[src/rtl/puf_pkg.sv]
// Shared definitions for the arbiter-PUF evaluation sequencer: state encoding
// and the default geometry reused by the PUF top level.
package puf_pkg;

    localparam int unsigned PUF_C_LENGTH      = 16;
    localparam int unsigned PUF_SETTLE_CYCLES = 4;
    localparam int unsigned PUF_HOLD_CYCLES   = 4;
    localparam int unsigned PUF_NUM_EVALS     = 7;

    localparam logic [1:0] ST_IDLE   = 2'd0;
    localparam logic [1:0] ST_SETTLE = 2'd1;
    localparam logic [1:0] ST_FIRE   = 2'd2;
    localparam logic [1:0] ST_DONE   = 2'd3;

    function automatic int unsigned max_u(input int unsigned a, input int unsigned b);
        return (a > b) ? a : b;
    endfunction

endpackage

[src/rtl/puf_eval_ctrl_if.sv]
// Host-side challenge/response handshake of the PUF evaluation sequencer.
interface puf_eval_ctrl_if
    import puf_pkg::*;
#(
    parameter int unsigned C_LENGTH = PUF_C_LENGTH
) ();

    logic                ichallenge_valid;
    logic                ochallenge_ready;
    logic [C_LENGTH-1:0] ichallenge_data;
    logic                oresponse_valid;
    logic                iresponse_ready;
    logic                oresponse;
    logic                ostable;

    modport master (
        output ichallenge_valid,
        output ichallenge_data,
        output iresponse_ready,
        input  ochallenge_ready,
        input  oresponse_valid,
        input  oresponse,
        input  ostable
    );

    modport slave (
        input  ichallenge_valid,
        input  ichallenge_data,
        input  iresponse_ready,
        output ochallenge_ready,
        output oresponse_valid,
        output oresponse,
        output ostable
    );

endinterface

[src/rtl/puf_sync.sv]
// Two-flop synchronizer bringing the asynchronous arbiter output into iclk.
module puf_sync (
    input  logic iclk,
    input  logic irst,
    input  logic iasync,
    output logic osync
);

    logic sync_p0_q;
    logic sync_p1_q;

    always_ff @(posedge iclk) begin
        if (irst) begin
            sync_p0_q <= 1'b0;
            sync_p1_q <= 1'b0;
        end else begin
            sync_p0_q <= iasync;
            sync_p1_q <= sync_p0_q;
        end
    end

    assign osync = sync_p1_q;

endmodule

[src/rtl/puf_eval_ctrl.sv]
// Arbiter-PUF sequencer: applies a challenge, launches it NUM_EVALS times with
// settle gaps, and returns the majority vote plus an all-samples-agree flag.
module puf_eval_ctrl
    import puf_pkg::*;
#(
    parameter int unsigned C_LENGTH      = PUF_C_LENGTH,
    parameter int unsigned SETTLE_CYCLES = PUF_SETTLE_CYCLES,
    parameter int unsigned HOLD_CYCLES   = PUF_HOLD_CYCLES,
    parameter int unsigned NUM_EVALS     = PUF_NUM_EVALS
) (
    input  logic                iclk,
    input  logic                irst,
    puf_eval_ctrl_if.slave      host,
    output logic [C_LENGTH-1:0] opuf_challenge,
    output logic                opuf_pulse,
    input  logic                ipuf_response,
    output logic                obusy
);

    localparam int unsigned PH_W = $clog2(max_u(SETTLE_CYCLES, HOLD_CYCLES));
    localparam int unsigned EV_W = $clog2(NUM_EVALS + 1);

    localparam logic [PH_W-1:0] PH_SETTLE = PH_W'(SETTLE_CYCLES - 1);
    localparam logic [PH_W-1:0] PH_HOLD   = PH_W'(HOLD_CYCLES - 1);
    localparam logic [EV_W-1:0] LAST_EVAL = EV_W'(NUM_EVALS - 1);
    localparam logic [EV_W-1:0] ALL_ONES  = EV_W'(NUM_EVALS);
    localparam logic [EV_W-1:0] HALF      = EV_W'(NUM_EVALS / 2);

    logic [1:0]          state_q,  state_d;
    logic [PH_W-1:0]     phase_q,  phase_d;
    logic [EV_W-1:0]     eval_q,   eval_d;
    logic [EV_W-1:0]     ones_q,   ones_d;
    logic [C_LENGTH-1:0] chal_q,   chal_d;
    logic                pulse_q,  pulse_d;
    logic                resp_q,   resp_d;
    logic                stable_q, stable_d;
    logic                sample;

    puf_sync u_sync (
        .iclk   (iclk),
        .irst   (irst),
        .iasync (ipuf_response),
        .osync  (sample)
    );

    always_comb begin
        state_d  = state_q;
        phase_d  = phase_q;
        eval_d   = eval_q;
        ones_d   = ones_q;
        chal_d   = chal_q;
        pulse_d  = 1'b0;
        resp_d   = resp_q;
        stable_d = stable_q;

        case (state_q)
            ST_IDLE: begin
                if (host.ichallenge_valid) begin
                    chal_d  = host.ichallenge_data;
                    eval_d  = '0;
                    ones_d  = '0;
                    phase_d = PH_SETTLE;
                    state_d = ST_SETTLE;
                end
            end
            ST_SETTLE: begin
                if (phase_q == '0) begin
                    phase_d = PH_HOLD;
                    pulse_d = 1'b1;
                    state_d = ST_FIRE;
                end else begin
                    phase_d = phase_q - PH_W'(1);
                end
            end
            ST_FIRE: begin
                if (phase_q == '0) begin
                    // The synchronized sample is only trusted on the last high cycle.
                    ones_d = ones_q + EV_W'(sample);
                    eval_d = eval_q + EV_W'(1);
                    if (eval_q == LAST_EVAL) begin
                        resp_d   = (ones_d > HALF);
                        stable_d = (ones_d == '0) || (ones_d == ALL_ONES);
                        state_d  = ST_DONE;
                    end else begin
                        phase_d = PH_SETTLE;
                        state_d = ST_SETTLE;
                    end
                end else begin
                    phase_d = phase_q - PH_W'(1);
                    pulse_d = 1'b1;
                end
            end
            ST_DONE: begin
                if (host.iresponse_ready) begin
                    state_d = ST_IDLE;
                end
            end
            default: begin
                state_d = ST_IDLE;
            end
        endcase
    end

    always_ff @(posedge iclk) begin
        if (irst) begin
            state_q  <= ST_IDLE;
            phase_q  <= '0;
            eval_q   <= '0;
            ones_q   <= '0;
            chal_q   <= '0;
            pulse_q  <= 1'b0;
            resp_q   <= 1'b0;
            stable_q <= 1'b0;
        end else begin
            state_q  <= state_d;
            phase_q  <= phase_d;
            eval_q   <= eval_d;
            ones_q   <= ones_d;
            chal_q   <= chal_d;
            pulse_q  <= pulse_d;
            resp_q   <= resp_d;
            stable_q <= stable_d;
        end
    end

    assign host.ochallenge_ready = (state_q == ST_IDLE);
    assign host.oresponse_valid  = (state_q == ST_DONE);
    assign host.oresponse        = resp_q;
    assign host.ostable          = stable_q;
    assign opuf_challenge        = chal_q;
    assign opuf_pulse            = pulse_q;
    assign obusy                 = (state_q != ST_IDLE);

endmodule

[src/flat_wrapper.sv]
// flat-port wrapper written by rule: the top's interface ports become plain ports
module puf_eval_ctrl_flat import puf_pkg::*;
#(
    parameter int unsigned C_LENGTH      = PUF_C_LENGTH,
    parameter int unsigned SETTLE_CYCLES = PUF_SETTLE_CYCLES,
    parameter int unsigned HOLD_CYCLES   = PUF_HOLD_CYCLES,
    parameter int unsigned NUM_EVALS     = PUF_NUM_EVALS
)
  (iclk, irst, opuf_challenge, opuf_pulse, ipuf_response, obusy, host_ichallenge_valid, host_ichallenge_data, host_iresponse_ready, host_ochallenge_ready, host_oresponse_valid, host_oresponse, host_ostable);
  puf_eval_ctrl_if #(.C_LENGTH(C_LENGTH)) host_i ();
  input  logic iclk;
  input  logic irst;
  output logic [C_LENGTH-1:0] opuf_challenge;
  output logic opuf_pulse;
  input  logic ipuf_response;
  output logic obusy;
  input wire logic [$bits(host_i.ichallenge_valid)-1:0] host_ichallenge_valid;
  input wire logic [$bits(host_i.ichallenge_data)-1:0] host_ichallenge_data;
  input wire logic [$bits(host_i.iresponse_ready)-1:0] host_iresponse_ready;
  output wire logic [$bits(host_i.ochallenge_ready)-1:0] host_ochallenge_ready;
  output wire logic [$bits(host_i.oresponse_valid)-1:0] host_oresponse_valid;
  output wire logic [$bits(host_i.oresponse)-1:0] host_oresponse;
  output wire logic [$bits(host_i.ostable)-1:0] host_ostable;
  assign host_i.ichallenge_valid = host_ichallenge_valid;
  assign host_i.ichallenge_data = host_ichallenge_data;
  assign host_i.iresponse_ready = host_iresponse_ready;
  assign host_ochallenge_ready = host_i.ochallenge_ready;
  assign host_oresponse_valid = host_i.oresponse_valid;
  assign host_oresponse = host_i.oresponse;
  assign host_ostable = host_i.ostable;
  puf_eval_ctrl #(.C_LENGTH(C_LENGTH), .SETTLE_CYCLES(SETTLE_CYCLES), .HOLD_CYCLES(HOLD_CYCLES), .NUM_EVALS(NUM_EVALS)) u_core (.iclk(iclk), .irst(irst), .host(host_i), .opuf_challenge(opuf_challenge), .opuf_pulse(opuf_pulse), .ipuf_response(ipuf_response), .obusy(obusy));
endmodule
[config.mk]
export PLATFORM = asap7
export DESIGN_NAME = puf_eval_ctrl_flat
export DESIGN_NICKNAME = d
export VERILOG_FILES = /design/src/rtl/puf_pkg.sv /design/src/rtl/puf_eval_ctrl_if.sv /design/src/rtl/puf_sync.sv /design/src/rtl/puf_eval_ctrl.sv /design/src/flat_wrapper.sv
export SDC_FILE = /design/constraint.sdc
export NUM_CORES = 1
export LEC_CHECK = 0
export BUFFER_PORTS_ARGS = -buffer_cell BUFx4_ASAP7_75t_R
export CAP_MARGIN = 40
export CORE_UTILIZATION = 48
export CORNER = TC
export CTS_CLUSTER_DIAMETER = 15
export CTS_CLUSTER_SIZE = 30
export DETAILED_ROUTE_END_ITERATION = 10
export PLACE_DENSITY = 0.77
export RECOVER_POWER = 100
export SYNTH_ARGS = -nofsm -noshare
export SYNTH_HDL_FRONTEND = slang
export SYNTH_SLANG_ARGS = --single-unit
[constraint.sdc]
# times in ps, capacitances in fF
create_clock -name iclk -period 196 [get_ports iclk]
set_input_delay 39.2 -clock iclk [delete_from_list [all_inputs] [get_ports iclk]]
set_output_delay 39.2 -clock iclk [all_outputs]
set_load 5 [all_outputs]
Word level (Yosys, flattened, before mapping)
Cells that the tools add are included.
{ "totals": {"ff_bits": 31, "in_bits": 21, "word_cells": 55} }
{ "op_classes": {"add_sub_neg": 3, "magnitude_cmp": 1, "eq_ne": 10, "mux": 19, "reduce_logical": 12} }
{ "ops": {"columns": ["op", "count"], "rows": [
  ["2-bit 2-to-1 mux", 9],
  ["3-bit case mux with 2 select lines", 2],
  ["3-bit 2-to-1 mux", 3],
  ["3-bit AND reduction", 3],
  ["2-bit case mux with 4 select lines", 1],
  ["3-bit == test, second input constant", 2],
  ["2-bit case mux with 3 select lines", 1],
  ["2-bit == test, second input constant", 2],
  ["2-bit logical NOT", 2],
  ["2-bit by 1-bit != test with 1-bit output, second input constant", 2],
  ["2-bit != test, second input constant", 2],
  ["4-bit AND reduction", 1],
  ["2-bit nonzero test", 2],
  ["3-bit by 1-bit adder with 3-bit output", 1],
  ["3-bit by 1-bit adder with 3-bit output, second input constant", 1],
  ["3-bit by 2-bit > comparator with 1-bit output, second input constant", 1],
  ["3-bit logical NOT", 1],
  ["3-bit != test, second input constant", 1],
  ["3-bit nonzero test", 1],
  ["2-bit by 1-bit == test with 1-bit output, second input constant", 1],
  ["1-bit 2-to-1 mux", 2],
  ["1-bit case mux with 2 select lines", 1],
  ["2-bit AND reduction", 1],
  ["2-bit by 1-bit subtractor with 2-bit output, second input constant", 1],
  ["1-bit logical OR", 1]
]} }

Depth between registers and ports, before layout
Gate-level depths: netlist of the first run.
{ "logic_depth": {"ltp_word": 4, "ltp_mapped": 6, "ltp_nobuf": 5} }

By module
From an unflattened synthesis of the first run, not the netlist that was laid out.
{ "unflattened": {"cells_unflattened": 168, "hier_area_um2": 21.680} }
{ "modules_own_cells": {"columns": ["mod", "n_inst", "cells_per_inst", "area_each_um2", "seq_area_each_um2"], "rows": [
  ["puf_eval_ctrl", 1, 162, 20.762, 8.456],
  ["puf_sync", 1, 6, 0.919, 0.583]
]} }

Worst setup path before layout of the first run
No wires, ideal clock.
{ "synth_path": {"path_type": "reg2reg", "startpoint": "reg u_core.state_q[0]", "endpoint": "reg u_core.eval_q[2]", "setup_ps": 20.7, "arrival_time_ps": 202.3, "t_required_ps": 175.3, "path_slack_ps": -26.9, "stages_incl_launch_ff": 7, "path_buffers": 2, "synth_period_minus_slack_ps": 222.9, "path_cell_list": "DFFHQNx1 > BUFx6f > INVx2 > OR3x1 > BUFx3 > OR5x1 > OAI21x1"} }
{ "synth_via": {"elab_chain_len": 3, "word_cells_on_any_way": 7} }
{ "synth_rtl": {"columns": ["item", "line_no", "source"], "rows": [
  ["from (decl)", "puf_eval_ctrl.sv:29", "logic [1:0] state_q, state_d;"],
  ["from (signal assigned)", "puf_eval_ctrl.sv:115", "state_q <= state_d;"],
  ["2-bit == test or 2-bit logical NOT (tied branches)", "puf_eval_ctrl.sv:56", "case (state_q)"],
  ["2-bit by 1-bit != test with 1-bit output (no source line), or another cell as far along", null, null],
  ["3-bit AND reduction (no source line)", null, null],
  ["to (signal assigned)", "puf_eval_ctrl.sv:117", "eval_q <= eval_d;"],
  ["to (decl)", "puf_eval_ctrl.sv:31", "logic [EV_W-1:0] eval_q, eval_d;"]
]} }
Parallel ways exist; a longest one is shown, timed or not.
A chain may end at the register's enable or synchronous reset.

Final worst setup path of the first run
{ "layout_path": {"startpoint": "reg u_core.state_q[0]", "endpoint": "out host_oresponse_valid"} }
{ "layout_via": {"elab_chain_len": 1} }
{ "layout_rtl": {"columns": ["item", "line_no", "source"], "rows": [
  ["2-bit == test", "puf_eval_ctrl.sv:127", "assign host.oresponse_valid = (state_q == ST_DONE);"],
  ["to (decl)", "flat_wrapper.sv:21", "output wire logic [$bits(host_i.oresponse_valid)-1:0] host_oresponse_valid;"]
]} }
No other way between the ends.

==> summary.md, run 1 <==
| Metric | Value |
|---|---|
| Clock Skew | 4.857 ps |
| Netlist cell types | 27 |
| Top-count cell post-synth | DFFHQNx1 |
| Max_cap viols | 0 |
| Critical Path Start Type | flop |
| Dpl cells | 269 |
| Max Clk Rate | 4.116 GHz |
| Grt total ovfl | 0 |
| Syn. warnings | 1 |
| Crit Path Class | flop to primary output |
| DP HPWL | 339.4 µm |
| Sequential element share of the synthesized area | 42.91% |
| Sequential share of power | 38.9% |
| Post-DRT Antenna Nets | 0 |
| Ys async rst share | 0% |
| Hold buffers post-CTS | 0 |
| Worst r2r src | u_core.state_q[1]$_SDFFE_PP0P_ |
| Pre-CTS WS | -7.613 ps |
| Sink Count | 31 |
| VDD IR max | 3842 µV |
| Status | finished with violations |
| Number of global-route vias before repair | 1645 |
| ANT cells | 0 |
| Combinational power share | 39.3% |
| Initial core utilization | 49.35% |
| M4 wire len | 38 µm |
| Crit. Startpoint | u_core.state_q[0]$_SDFFE_PP0P_ |
| CP arrival | 204 ps |
| Unrepaired setup endpoints after global routing | true |
| Final Setup Violations | 28 |
| P_sw | 0.1691 mW |
| Worst flop-to-flop path endpoint | u_core.ones_q[1]$_SDFFE_PP0P_ |
| Die Y | 8.625 µm |
| Setup tns final | -1003 ps |
| GP Congestion | 0.5103 |
| Period utilisation layout | 124.0% |
| Setup crit end | host_oresponse_valid |
| First-pass GRT wire length | 759 µm |
| Switching share of power | 30.08% |
| Cell area after synthesis | 21.07 µm² |
| Top FF cell, synth | DFFHQNx1 |
| Clk pin slew, worst setup/hold paths | 31 ps |
| Total power | 0.5621 mW |
| Finished Cell Area | 30.69 µm² |
| Placed cell areas | 28.31 µm² |
| Internal power consumption | 0.3930 mW |
| Slew headroom | 87.22% |
| Core Area | 42.69 µm² |
| Area leader, netlist | DFFHQNx1 |
| Core Rows | 24 |
| Vias/cell | 5.818 |
| Count of final hold-check violations | 0 |
| LEAKAGE | 31.86 nW |
| Pre-Repair DR Iteration Count | 4 |
| Tot GR Track Use | 7.807% |
| Share of layout cells above drive strength 1 | 58.82% |
| Final Critical Period | 243.0 ps |
| Worst-Skew Late Latency | 51 ps |
| Layout Utilization | 71.89% |
| IO buf count | 42 |
| # nets final | 258 |
| Hold WC Path Type | input port to flop |
| Vias | 1664 |
| CTS root buffer | BUFx2 |
| Slew @ Worst Pin | 40.89 ps |
| Final std cells w/o fill | 286 |
| Reg2Reg Setup Slack | -47 ps |
| H-tree Lvls | 2 |
| First-iteration detailed-routing DRC count | 28 |
| Reg2Reg Depth | 7 |
| DIE AREA | 74.39 µm² |
| Clock share of power | 21.8% |
| Clock Path Buffers | 2 |
| M3 wire len | 221 µm |
| Layout area overhead | 45.68% |
| Seq cells post-synth | 31 |
| Largest net degree at the start of global routing | 17 |
| TritonCTS buffer count | 5 |
| Crit end category | primary output |
| Top post-synthesis cells by count | DFFHQNx1, INVx1, OA211x2, OR2x2 |
| Crit-path max FO | 3 |
| M2 Routed Length | 174 µm |
| Setup ws final | -46.97 ps |
| Hold WS | 7.223 ps |
| Die Width | 8.625 µm |
| Mean post-synth cell area | 0.1269 µm² |
| IO Pins | 43 |
| Net Count, Synth | 187 |
| CTS tree | built |
| Pins Over Slew Limit | 0 |
| Fillcell total | 185 |
| Cells after Synth | 166 |
| Failing checks | setup timing |
| CP Data Required Time | 157 ps |
| Total Wirelength | 452 µm |
| Dominant cells by area after synthesis | DFFHQNx1, OA211x2, OR2x2 |
| DR WL/cell | 1.580 µm |
| Residual DRC | 0 |
| Power per Cell Area | 18320 mW/mm² |
| Yosys top cell area share | 42.91% |
## sequential cells by signal, summed over array words and instances, names as in the netlist
register and flops:
u_core.u_sync.sync_p0_q 1, u_core.host.oresponse 1, u_core.opuf_pulse 1, u_core.opuf_challenge 16, u_core.ones_q 3, u_core.state_q 2, u_core.phase_q 2, u_core.u_sync.osync 1
u_core.host.ostable 1, u_core.eval_q 3
## layout make-up
class	count	area, µm²	share of cell area, %
Multi-Input combinational cell	95	9.958	32.45
Sequential cell	31	9.040	29.45
Timing Repair Buffer	72	8.019	26.13
Inverter	32	1.516	4.941
Tap cell	48	1.400	4.561
Clock buffer	7	0.6853	2.233
Clock inverter	1	0.07290	0.2375
## critical path, cell delays in order (launching register included)
cell,delay (ps)
DFFHQNx1,59
BUFx6f,24
OR2x2,26
BUFx6f,18
INVx3,7
BUFx6f,18
## worst min-delay path by stage
stage	slack (ps)	from	cells after the start	endpoint
after CTS	6	irst	2	u_core.phase_q[1]$_SDFFE_PP0P_
after floorplan	45	ipuf_response	1	u_core.u_sync.sync_p0_q$_SDFF_PP0_
final	7	irst	2	u_core.phase_q[1]$_SDFFE_PP0P_
after global routing	4	irst	2	u_core.phase_q[1]$_SDFFE_PP0P_
after global placement	49	u_core.u_sync.sync_p0_q$_SDFF_PP0_	1	u_core.u_sync.osync$_SDFF_PP0_
after detailed placement	51	u_core.u_sync.sync_p0_q$_SDFF_PP0_	1	u_core.u_sync.osync$_SDFF_PP0_
## cells in the final DEF, fill, tap and decap left out, types with 2 or more instances in the layout
cell type,count
INVx3,3
OR3x1,7
AOI21x1,2
AND2x2,4
AO21x1,4
NOR2x1,6
BUFx12f,2
NAND2x1,3
DFFHQNx1,31
AND3x1,5
OR2x2,18
BUFx2,6
OA211x2,22
OA21x2,7
OAI21x1,5
INVx1,29
BUFx3,17
BUFx6f,13
BUFx4f,5
BUFx4,35
## kinds of logic after synthesis
| kind of cell | Yosys count | share of synthesized area [%] |
|---|---|---|
| simple gates | 50 | 21.87 |
| compound gates | 44 | 24.29 |
| buf+inv | 40 | 10.17 |
| flops | 31 | 42.91 |
| xor+xnor | 1 | 0.7612 |
## power groups by stage
| stage | Clock [mW] | Combinational (mW) | Sequential [mW] |
|---|---|---|---|
| 6_report | 0.123 | 0.221 | 0.219 |
| 3_3_place_gp | 0 | 0.192 | 0.226 |
| 4_1_cts | 0.124 | 0.212 | 0.219 |
| 3_5_place_dp | 0 | 0.195 | 0.227 |
| 2_1_floorplan | 0 | 0.130 | 0.228 |
| 5_1_grt | 0.129 | 0.229 | 0.219 |
## timing repair
item	in CTS	in global routing
pin swaps	2	3
setup endpoints to repair	29	33
endpoints found under the hold margin	0	0
gates resized for setup	16	9
setup buffers	4	5
gates cloned	0	1
## metal layers
layer	part of all wire, %	track usage [%]	vias to the layer above
M1	-	-	692
M2	38	16.71	861
M3	49	15.60	85
M4	8.4	2.940	26
M5	3.8	2.680	0
M6	0	0	0
M7	0	0	-
No activity file was read; power rests on OpenSTA's default activity.
==> run 2: changes to the inputs <==
- CELL_PAD_IN_SITES_DETAIL_PLACEMENT: not set -> 0
- CELL_PAD_IN_SITES_GLOBAL_PLACEMENT: not set -> 1
- CORE_UTILIZATION: 48 -> 37
- PLACE_DENSITY: 0.77 -> not set
- PLACE_DENSITY_LB_ADDON: not set -> 0.1
==> summary.md, run 2 (synthesized netlist as in run 1, its figures left out) <==
| Metric | Value |
|---|---|
| Critical Path Start Type | flop |
| Unrepaired setup endpoints after global routing | true |
| Dpl cells | 273 (+1.5%) |
| Commonest cells after routing, fill and taps aside | DFFHQNx1, INVx1, BUFx4 |
| Clk pin slew, worst setup/hold paths | 32 ps (about the same) |
| TritonCTS buffer count | 5 (unchanged) |
| Layout area overhead | 45.54% (about the same) |
| Max FFs per register | 16 (unchanged) |
| Status | finished with violations |
| Die Width | 9.545 µm (+11%) |
| DIE AREA | 91.11 µm² (+22%) |
| Switching share of power | 30.56% (+0.48 points) |
| # nets final | 257 (-0.39%) |
| Initial core utilization | 38.50% (-11 points) |
| Combined area of the multi-input logic cells | 10.06 µm² (+1.0%) |
| CP arrival | 197 ps (-7 ps) |
| Sink Count | 31 (unchanged) |
| Core Area | 54.72 µm² (+28%) |
| P_sw | 0.1714 mW (+1.4%) |
| Setup ws final | -39.91 ps (+7.057 ps) |
| CP Data Required Time | 157 ps (about the same) |
| LEAKAGE | 31.25 nW (-1.9%) |
| Power per Cell Area | 18290 mW/mm² (-0.14%) |
| Worst-Skew Late Latency | 52 ps (about the same) |
| Setup tns final | -793.0 ps (+209.5 ps) |
| Crit Path Class | flop to primary output |
| ANT cells | 0 (unchanged) |
| Clock share of power | 22.4% (+0.6 points) |
| Reg2Reg Setup Slack | -35 ps (+12 ps) |
| Crit-path max FO | 3 (unchanged) |
| Sequential share of power | 39.3% (+0.4 points) |
| Hold buffers post-CTS | 0 (unchanged) |
| CTS tree | built |
| Clock Path Buffers | 2 (unchanged) |
| Die Y | 9.545 µm (+11%) |
| Fillcell total | 287 (+55%) |
| Most common cell after layout, fill and taps aside | DFFHQNx1 |
| Pre-Repair DR Iteration Count | 4 (unchanged) |
| Pins Over Slew Limit | 0 (unchanged) |
| DR WL/cell | 1.553 µm (-1.7%) |
| Tot GR Track Use | 6.354% (-1.5 points) |
| Failing checks | setup timing |
| CTS root buffer | BUFx2 |
| H-tree Lvls | 2 (unchanged) |
| Cell Chain, Critical Path | OR2x2, BUFx3, INVx2, BUFx6f |
| Post-DRT Antenna Nets | 0 (unchanged) |
| Total Wirelength | 452 µm (unchanged) |
| VDD IR max | 4271 µV (+11%) |
| WP buf/inv | 3 (-1) |
| Share of layout cells above drive strength 1 | 59.92% (+1.1 points) |
| Max Clk Rate | 4.239 GHz (+3.0%) |
| Crit end category | primary output |
| Vias/cell | 5.674 (-2.5%) |
| Residual DRC | 0 (unchanged) |
| Layout Utilization | 56.04% (-16 points) |
| Max_cap viols | 0 (unchanged) |
| GP Congestion | 0.4999 (-2.0%) |
| Final Critical Period | 235.9 ps (-7.057 ps) |
| Pre-CTS WS | -21.23 ps (-13.61 ps) |
| Hold WS | 7.675 ps (+0.4520 ps) |
| Slew headroom | 83.59% (-3.6 points) |
| Count of final hold-check violations | 0 (unchanged) |
| Final Setup Violations | 32 (+14%) |
| Number of global-route vias before repair | 1609 (-2.2%) |
| Grt total ovfl | 0 (unchanged) |
| Final std cells w/o fill | 291 (+1.7%) |
| CP delay by family, top | flip-flops |
| First-pass GRT wire length | 719 µm (-5.3%) |
| IO Pins | 43 (unchanged) |
| IO buf count | 42 (unchanged) |
| Slew @ Worst Pin | 52.52 ps (+11.63 ps) |
| Core Rows | 27 (+13%) |
| Combinational power share | 38.3% (-1.0 points) |
| Internal power consumption | 0.3894 mW (-0.92%) |
| First-iteration detailed-routing DRC count | 21 (-25%) |
| Vias | 1651 (-0.78%) |
| Slowest-stage cell, CP | DFFHQNx2 |
| Period utilisation layout | 120.4% (-3.6 points) |
| Slowest stage delay, CP | 68 ps (+9 ps) |
| Clock Skew | 5.166 ps (+0.3087 ps) |
| Largest net degree at the start of global routing | 17 (unchanged) |
| Seq. cell area | 9.069 µm² (+0.32%) |
| DP HPWL | 327.7 µm (-3.4%) |
| Hold WC Path Type | input port to flop |
-- run 2: final cells by class --
type                            instances  share of cell area [%]
Clock buffer                            7                   2.235
Clock inverter                          1                  0.2378
Inverter                               32                   4.945
Multi-Input combinational cell         95                   32.81
Sequential cell                        31                   29.58
Tap cell                               54                   5.136
Timing Repair Buffer                   71                   25.06
-- run 2: per-stage QoR --
stage / total power, mW / instance area (µm²)
after floorplan: 0.3573 / 21.27
after global placement: 0.4162 / 28.20
after detailed placement: 0.4170 / 28.20
after CTS: 0.5562 / 30.11
after global routing: 0.5784 / 30.66
final: 0.5608 / 30.66
-- run 2: final timing paths --
check                                      from  depth (start not counted)                              to
max reg2reg      u_core.state_q[1]$_SDFFE_PP0P_                          6   u_core.eval_q[1]$_SDFFE_PP0P_
min                                        irst                          2  u_core.phase_q[1]$_SDFFE_PP0P_
max              u_core.state_q[0]$_SDFFE_PP0P_                          4            host_oresponse_valid
min reg2reg  u_core.u_sync.sync_p0_q$_SDFF_PP0_                          1  u_core.u_sync.osync$_SDFF_PP0_
-- run 2: worst register-to-register path, stage delays in order (launching register included) --
cell and delay, ps:
DFFHQNx2 68, BUFx3 24, BUFx6f 19, AND3x4 29, AO31x2 34, OA21x2 28
AOI211x1 15
-- run 2: power groups by stage --
| stage | Combinational, mW | Clock [mW] | Sequential [mW] |
|---|---|---|---|
| after global routing | 0.223 | 0.135 | 0.221 |
| after CTS | 0.207 | 0.129 | 0.220 |
| after detailed placement | 0.187 | 0 | 0.230 |
| after global placement | 0.186 | 0 | 0.230 |
| final | 0.215 | 0.126 | 0.220 |
| after floorplan | 0.130 | 0 | 0.228 |
-- run 2: layer usage --
layer | share of wire (%) | global-route usage (%) | wire length, µm
M7 | 0 | 0 | 0
M6 | 0 | 0 | 0
M5 | 4.9 | 2.783 | 22
M4 | 8.0 | 2.894 | 36
M3 | 47 | 11.93 | 212
M2 | 40 | 13.58 | 180
-- run 2: repair_timing --
item | CTS | global route
endpoints found under the setup margin | 31 | 43
setup buffers | 9 | 1
cloned | 1 | 1
pin swaps | 8 | 8
resized for setup | 16 | 16
